File: src/rtl/def_bus_driver.sv
// Latches a 13-bit word, drives its fields with a one-cycle strobe and waits
// for an acknowledge, re-driving on timeout up to MAX_RETRY times.
module def_bus_driver #(
  parameter int TIMEOUT   = 15,
  parameter int MAX_RETRY = 2
) (
  input  logic        clk,
  input  logic        reset,
  input  logic        in_valid,
  output logic        in_ready,
  input  logic [12:0] in_data,
  output logic [1:0]  signal_d,
  output logic [2:0]  signal_e,
  output logic [3:0]  signal_e2,
  output logic [3:0]  signal_e3,
  output logic        drv_strobe,
  input  logic        signal_f,
  output logic        done,
  output logic        err,
  output logic [1:0]  retries
);

  // state    | meaning
  // IDLE     | ready for a word; done/err pulse here after a transfer ends
  // DRIVE    | one-cycle strobe of the latched fields; ack ignored
  // WAIT_ACK | counting TIMEOUT cycles for signal_f
  typedef enum logic [1:0] {IDLE, DRIVE, WAIT_ACK} state_t;

  localparam int             CW = $clog2(TIMEOUT + 1);
  localparam logic [CW-1:0]  TC = CW'(TIMEOUT - 1);
  localparam logic [1:0]     MR = 2'(MAX_RETRY);

  state_t        state, state_nxt;
  logic [12:0]   fields;
  logic [CW-1:0] wait_cnt;
  logic [1:0]    retry_cnt;
  logic          done_q, err_q;
  logic          timeout, can_retry;

  // ack wins over a timeout in the same cycle
  assign timeout   = (state == WAIT_ACK) && !signal_f && (wait_cnt == TC);
  assign can_retry = retry_cnt < MR;

  always_ff @(posedge clk) begin
    if (reset) state <= IDLE;
    else       state <= state_nxt;
  end

  always_comb begin
    state_nxt = state;
    case (state)
      IDLE:     if (in_valid) state_nxt = DRIVE;
      DRIVE:    state_nxt = WAIT_ACK;
      WAIT_ACK: begin
        if (signal_f)     state_nxt = IDLE;
        else if (timeout) state_nxt = can_retry ? DRIVE : IDLE;
      end
      default:  state_nxt = IDLE;
    endcase
  end

  always_ff @(posedge clk) begin
    if (reset) begin
      fields    <= '0;
      wait_cnt  <= '0;
      retry_cnt <= '0;
      done_q    <= 1'b0;
      err_q     <= 1'b0;
    end else begin
      done_q <= (state == WAIT_ACK) && signal_f;
      err_q  <= timeout && !can_retry;
      case (state)
        IDLE: begin
          if (in_valid) begin
            fields    <= in_data;
            retry_cnt <= '0;
          end
        end
        DRIVE: wait_cnt <= '0;
        WAIT_ACK: begin
          if (!signal_f) begin
            if (timeout) begin
              if (can_retry) retry_cnt <= retry_cnt + 2'd1;
            end else if (wait_cnt != TC) begin
              wait_cnt <= wait_cnt + CW'(1);
            end
          end
        end
        default: ;
      endcase
    end
  end

  // outputs are held at zero for the whole reset cycle, not just after the edge
  always_comb begin
    in_ready   = 1'b0;
    drv_strobe = 1'b0;
    done       = 1'b0;
    err        = 1'b0;
    retries    = '0;
    signal_d   = '0;
    signal_e   = '0;
    signal_e2  = '0;
    signal_e3  = '0;
    if (!reset) begin
      in_ready   = (state == IDLE);
      drv_strobe = (state == DRIVE);
      done       = done_q;
      err        = err_q;
      retries    = retry_cnt;
      signal_d   = fields[12:11];
      signal_e   = fields[10:8];
      signal_e2  = fields[7:4];
      signal_e3  = fields[3:0];
    end
  end

endmodule
File: config.mk
export PLATFORM = ihp-sg13g2
export DESIGN_NAME = def_bus_driver
export DESIGN_NICKNAME = d
export VERILOG_FILES = /design/src/rtl/def_bus_driver.sv
export SDC_FILE = /design/constraint.sdc
export NUM_CORES = 1
export LEC_CHECK = 0
export BUFFER_PORTS_ARGS = -buffer_cell sg13g2_buf_2
export CORE_MARGIN = 18
export CORE_UTILIZATION = 26
export CTS_BUF_LIST = sg13g2_buf_8
export CTS_CLUSTER_DIAMETER = 80
export CTS_CLUSTER_SIZE = 4
export DETAILED_ROUTE_END_ITERATION = 16
export HOLD_SLACK_MARGIN = 0.05
export PLACE_DENSITY_LB_ADDON = 0.2
export SLEW_MARGIN = 10
export SYNTH_ARGS = -nofsm -noshare
export SYNTH_HDL_FRONTEND = slang
export SYNTH_SLANG_ARGS = --single-unit
File: constraint.sdc
create_clock -name clk -period 0.9 [get_ports clk]
set_input_delay 0.135 -clock clk [delete_from_list [all_inputs] [get_ports clk]]
set_output_delay 0.135 -clock clk [all_outputs]
set_load 0.005 [all_outputs]
==> reports/results.ini, run 1 <==
[timing]
rsz0062_at_grt=true
finalSetupViolCount=0
relSlewSlack=0.939
final.min_clock_period_ns=0.846
skew_ns=0.00323
hold_slack_ns=0.160
max_freq_mhz=1180
finalHoldViolCount=0
fin_crit_sh=0.940
fanout_violations=0
worstMarginPinSlew_ns=0.152
slew_viol_final=0
fin_ws_ns=0.0542

[place]
numPortBuffers=35
dp_cells=208
hpwl_um=3270
place_ws_ns=0.0741
globalplace.congestion=0.501

[critical_path]
crit_slowest_cell=dfrbpq_1
crit_chain=buf_1 > nor3_1 > buf_2
path_buf_inv=2
cp_max_fo=7
cp.required_ns=0.76
reg2regPathDepth=4
reg2reg_slack_ns=0.06
cp_top_family=buffers and inverters
startpoint_type=register
r2r_end=retry_cnt[0]
crit_type=reg2out
r2r-start=state[0]
end_kind=primary output
cp.arrival_ns=0.71
critical-path-max-stage-delay_ns=0.20

[power_and_ir_drop]
switching_power_uw=384
swShare=0.164
p_clk_frac=0.289
cellInternalPower_uw=1950
vdd_drop_max_mv=3.00
p_comb_frac=0.087
power_density_nw_per_um2=820
p_leak_uw=0.346
seqPwrFrac=0.624

[final_layout]
num-fill-cells=571
antenna_cells=0
drive_gt1_frac=0.248
seqCellArea_um2=1130
syn_to_final_growth_pct=30.2
fin_cells=214
final_net_count=232
multi_input_area_um2=922
final_util=0.345

[synthesis]
yosys-mux-area-fraction=0.0174
synthTopCellsByCount=31 x nand2_1, 23 x dfrbpq_1, 17 x a21oi_1, 17 x nor2b_1, 7 x nor2_1
synth.largest_area_cell=dfrbpq_1
avgSynthCellArea_um2=15.5
syn_area_um2=2190
yosys.area_share.simple=0.311
synth_ff_type=dfrbpq_1
yosysMostFrequentCell=nand2_1
synth-compound-area-share=0.0911
synth_seq_cells=23
synthCells=141
synth_comb_area_leader=simple AND/OR/NAND/NOR gates
synthTopCellsByArea=dfrbpq_1 51%, nand2_1 10%, a21oi_1 7.0%, nor2b_1 7.0%, nor2_1 2.3%
yosysSeqAreaShare=0.514
synth_top_area_share=0.514
synth-xor-area-share=0
ys_warn_count=1
synth_cell_types=28

[hold_path]
min_to=fields[4]
whs_path_depth=3
holdCritStartpoint=in_data[4]
hp-class=in2reg

[cts]
root_buffer=buf_8
cts_max_path_buffers=2
htreeDepth=2
clkTransAtPathRegs_ns=0.03
cts_hold_buffers=0
numCtsBuffers=5
cts_num_sinks=23
cts_tree=done
post-cts-setup-buffer-count=0
clock_latency_ns=0.14

[job]
maxCapViolations=0

[route]
drt_iter0_drc=49
wl_metal4_um=36
via_per_inst=4.78
drt.antenna.violating_nets=0
wirelength_um=4050
post_drt_wl_per_cell_um=18.9
vias=1023
wl_metal2_um=2030
wl_metal3_um=1980
drc=0
dr.pass1.iters=4

[floorplanning]
core_area_um2=8270
fp.dieW_um=128
rows=24
nWellTaps=0
dieHeight_um=128
die_area_um2=16300
initial_utilization=0.265
ioPinCount=36

[global_route]
grt_pass1_vias=1110
grt_start_max_net_pins=9
grt_pass1_wl_um=6420
grt_use_total=0.0370
grt_overflow=0
antenna_found_initial=0

[status]
outcome=finished, final reports clean

-- stage by stage --
step	total power, uW	setup TNS, ns	instance area, um^2
floorplan	1600	0	2350
global route	2430	-0.0357	2850
detailed placement	1680	0	2720
finish	2340	0	2850
CTS	2370	0	2850
global placement	1680	0	2720
-- worst reg2reg max path: stages, from the launching register on --
cell	delay (ns)
dfrbpq_1	0.20
nand2b_1	0.10
or2_1	0.15
nor3_2	0.10
mux2_1	0.17
-- power groups by stage --
| stage | Clock [uW] | Combinational, uW | Sequential (uW) |
|---|---|---|---|
| 3_3_place_gp | 0 | 209 | 1470 |
| 3_5_place_dp | 0 | 208 | 1470 |
| 4_1_cts | 698 | 209 | 1460 |
| 6_report | 675 | 204 | 1460 |
| 2_1_floorplan | 0 | 131 | 1470 |
| 5_1_grt | 734 | 234 | 1460 |
-- cell type report --
class	instances	share of cell area
Clock buffer	5	0.0414
Clock inverter	1	0.00191
Inverter	6	0.0134
Multi-Input combinational cell	103	0.323
Sequential cell	23	0.396
Tie cell	23	0.0586
Timing Repair Buffer	53	0.165
-- layout by cell type, fill, tap and decap left out --
cell type / count
nor3_2: 1
or3_1: 1
or2_1: 1
or4_1: 1
a21oi_1: 17
inv_1: 6
buf_2: 40
nor4_1: 1
and2_1: 3
dfrbpq_2: 1
nand3b_1: 2
nand4_1: 1
nand3_1: 4
nand2_1: 30
buf_1: 11
mux2_2: 1
inv_4: 1
o21ai_1: 5
nand2_2: 1
nand2b_1: 3
nor2_1: 7
nor2b_1: 17
and3_1: 1
nor3_1: 4
mux2_1: 1
buf_8: 5
nor2_2: 1
buf_4: 2
dfrbpq_1: 22
tiehi: 23
-- sequential cells by signal (all words and copies together), names as in the netlist --
register	flops
done_q	1
err_q	1
fields	13
retry_cnt	2
state	2
wait_cnt	4
-- per-layer routing --
metal	up-vias	share of wire	track usage
Metal4	0	0.0089	0
Metal1	602	-	-
Metal3	6	0.49	0.0653
Metal2	415	0.50	0.0848
Metal5	-	0	0
-- kinds of logic after synthesis --
kind of cell	count (synthesis)
buf+inv	14
simple gates	79
other cells	1
flops	23
mux	2
compound gates	22
-- how the worst max path moves through the flow --
stage                    to        start  slack [ns]  cells after the start
6_report           in_ready     state[1]        0.05                      3
5_1_grt          drv_strobe     state[0]       -0.02                      4
4_1_cts          drv_strobe     state[0]       0.004                      4
3_5_place_dp   retry_cnt[0]     state[0]        0.07                      4
3_3_place_gp    wait_cnt[2]  wait_cnt[1]        0.09                      5
2_1_floorplan  retry_cnt[0]  wait_cnt[1]        0.06                      3
-- timing repair --
action	4_1_cts	5_1_grt
endpoints found under the setup margin	1	4
gates resized for setup	1	2
hold endpoints to repair	0	0
(Power assumes the default switching activity.)
==> inputs of run 2 (changes only) <==
- CORE_MARGIN: 18 -> 20
==> reports/results.ini, run 2 (synthesis gave the netlist of run 1 again) <==
[route]
wl_metal2_um=2310  ; was 2030 um
wl_metal3_um=2040  ; was 1980 um
drc=0  ; unchanged
via_per_inst=4.85  ; was 4.78
wl_metal4_um=0  ; was 36 um
dr.pass1.iters=3  ; was 4
drt.antenna.violating_nets=0  ; unchanged
post_drt_wl_per_cell_um=20.1  ; was 18.9 um
wirelength_um=4350  ; was 4050 um
vias=1048  ; was 1023
drt_iter0_drc=33  ; was 49

[power_and_ir_drop]
vdd_drop_max_mv=5.96  ; was 3.00 mV
power_density_nw_per_um2=806  ; was 820 nW/um^2
p_leak_uw=0.324  ; was 0.346 uW

[floorplanning]
nWellTaps=0  ; unchanged
initial_utilization=0.276  ; was 0.265
rows=23  ; was 24
core_area_um2=7930  ; was 8270 um^2
ioPinCount=36  ; unchanged
fp.dieW_um=132  ; was 128 um
die_area_um2=17400  ; was 16300 um^2
dieHeight_um=132  ; was 128 um

[hold_path]
hp-class=in2reg  ; unchanged

[global_route]
metal2_usage=0.0880  ; was 0.0848
grt_pass1_wl_um=6850  ; was 6420 um
antenna_found_initial=0  ; unchanged
busiest_layer=Metal2  ; unchanged
grt_util_metal3=0.0615  ; was 0.0653
grt_start_max_net_pins=9  ; unchanged
use_metal4=0  ; unchanged
grt_overflow=0  ; unchanged
grt_pass1_vias=1156  ; was 1110
grt_use_total=0.0366  ; was 0.0370

[timing]
skew_ns=0.00185  ; was 0.00323 ns
worstMarginPinSlew_ns=0.136  ; was 0.152 ns
fin_ws_ns=0.0637  ; was 0.0542 ns
fanout_violations=0  ; unchanged
hold_slack_ns=0.157  ; was 0.160 ns
finalSetupViolCount=0  ; unchanged
relSlewSlack=0.946  ; was 0.939
setup-tns-final_ns=0  ; unchanged
fin_crit_sh=0.929  ; was 0.940
rsz0062_at_grt=false  ; was true
slew_viol_final=0  ; unchanged
finalHoldViolCount=0  ; unchanged
final.min_clock_period_ns=0.836  ; was 0.846 ns
max_freq_mhz=1200  ; was 1180 MHz

[cts]
cts_num_sinks=23  ; unchanged
cts_max_path_buffers=2  ; unchanged
clock_latency_ns=0.14  ; about the same
cts_tree=done  ; unchanged
numCtsBuffers=5  ; unchanged
htreeDepth=2  ; unchanged
clkTransAtPathRegs_ns=0.03  ; about the same
root_buffer=buf_8  ; unchanged

[place]
placed_cell_area_um2=2760  ; was 2720 um^2
hpwl_um=3500  ; was 3270 um
numPortBuffers=35  ; unchanged
place_ws_ns=0.0471  ; was 0.0741 ns
globalplace.congestion=0.514  ; was 0.501

[final_layout]
antenna_cells=0  ; unchanged
final_net_count=234  ; was 232
layout_commonest_cell=buf_2  ; unchanged
final_util=0.368  ; was 0.345
syn_to_final_growth_pct=33.4  ; was 30.2%
final_cell_mix=40 x buf_2, 29 x nand2_1, 23 x tiehi  ; was 40 x buf_2, 30 x nand2_1, 23 x tiehi
regMostFlops=fields  ; unchanged
largest_register_ffs=13  ; unchanged
final_area_um2=2920  ; was 2850 um^2
drive_gt1_frac=0.264  ; was 0.248
largestRegisters=fields x13, wait_cnt x4  ; unchanged

[status]
outcome=finished, final reports clean  ; unchanged

[critical_path]
cp_max_fo=4  ; was 7
end_kind=register  ; was primary output
crit_type=reg2reg  ; was reg2out
startpoint_type=register  ; unchanged
cp.arrival_ns=0.86  ; was 0.71 ns
cp.required_ns=0.92  ; was 0.76 ns

[job]
maxCapViolations=0  ; unchanged

==> run 2: cell types whose count changed in the layout (fill, tap and decap cells not counted) <==
cell / previous run / this run
nor4_2: 0 / 1
buf_8: 5 / 8
nand2_2: 1 / 2
buf_4: 2 / 1
nand2_1: 30 / 29
nor4_1: 1 / 0
==> run 2: metrics by stage <==
step	std cells	power, uW
6_report	216	2360
5_1_grt	216	2450
4_1_cts	216	2380
3_5_place_dp	209	1690
3_3_place_gp	209	1690
2_1_floorplan	163	1600
==> run 2: path summary, 6_finish.rpt <==
kind                                 start           end  slack (ns)  depth (start not counted)
worst max register to register    state[0]  retry_cnt[0]        0.06                          4
worst max-delay path              state[0]  retry_cnt[0]        0.06                          4
worst min-delay path            in_data[2]     fields[2]        0.16                          3
worst min register to register   fields[7]     fields[7]        0.29                          2
==> run 2: power by group <==
part	internal, uW	switching, uW
Clock	413	260
Combinational	111	111
Sequential	1440	15.8
Total	1970	387
==> run 2: critical path, cell delays in order, from the launching register on <==
cell	delay (ns)
dfrbpq_1	0.19
nand2b_1	0.10
or2_1	0.16
nor3_2	0.11
mux2_1	0.17
==> run 2: layout make-up <==
cell class              instances  area, um^2
fillers                       526        5010
flip-flops and latches         23        1130
multi-input cells             103         936
repair buffers                 55         528
tie cells                      23         167
clock buffers                   5         118
inverters                       6        38.1
clock inverters                 1        5.44
==> run 2: per-layer routing <==
layer / vias up / share of wire
Metal2: 442 / 0.53
Metal5: - / 0
Metal3: 0 / 0.47
Metal1: 606 / -
Metal4: 0 / 0
==> run 2: what timing repair did <==
| item | in CTS | in global routing |
|---|---|---|
| gates resized for setup | 2 | 5 |
| endpoints found under the hold margin | 0 | 0 |
| setup endpoints to repair | 1 | 11 |
| hold buffers | 0 | 0 |
| setup buffers | 1 | 0 |
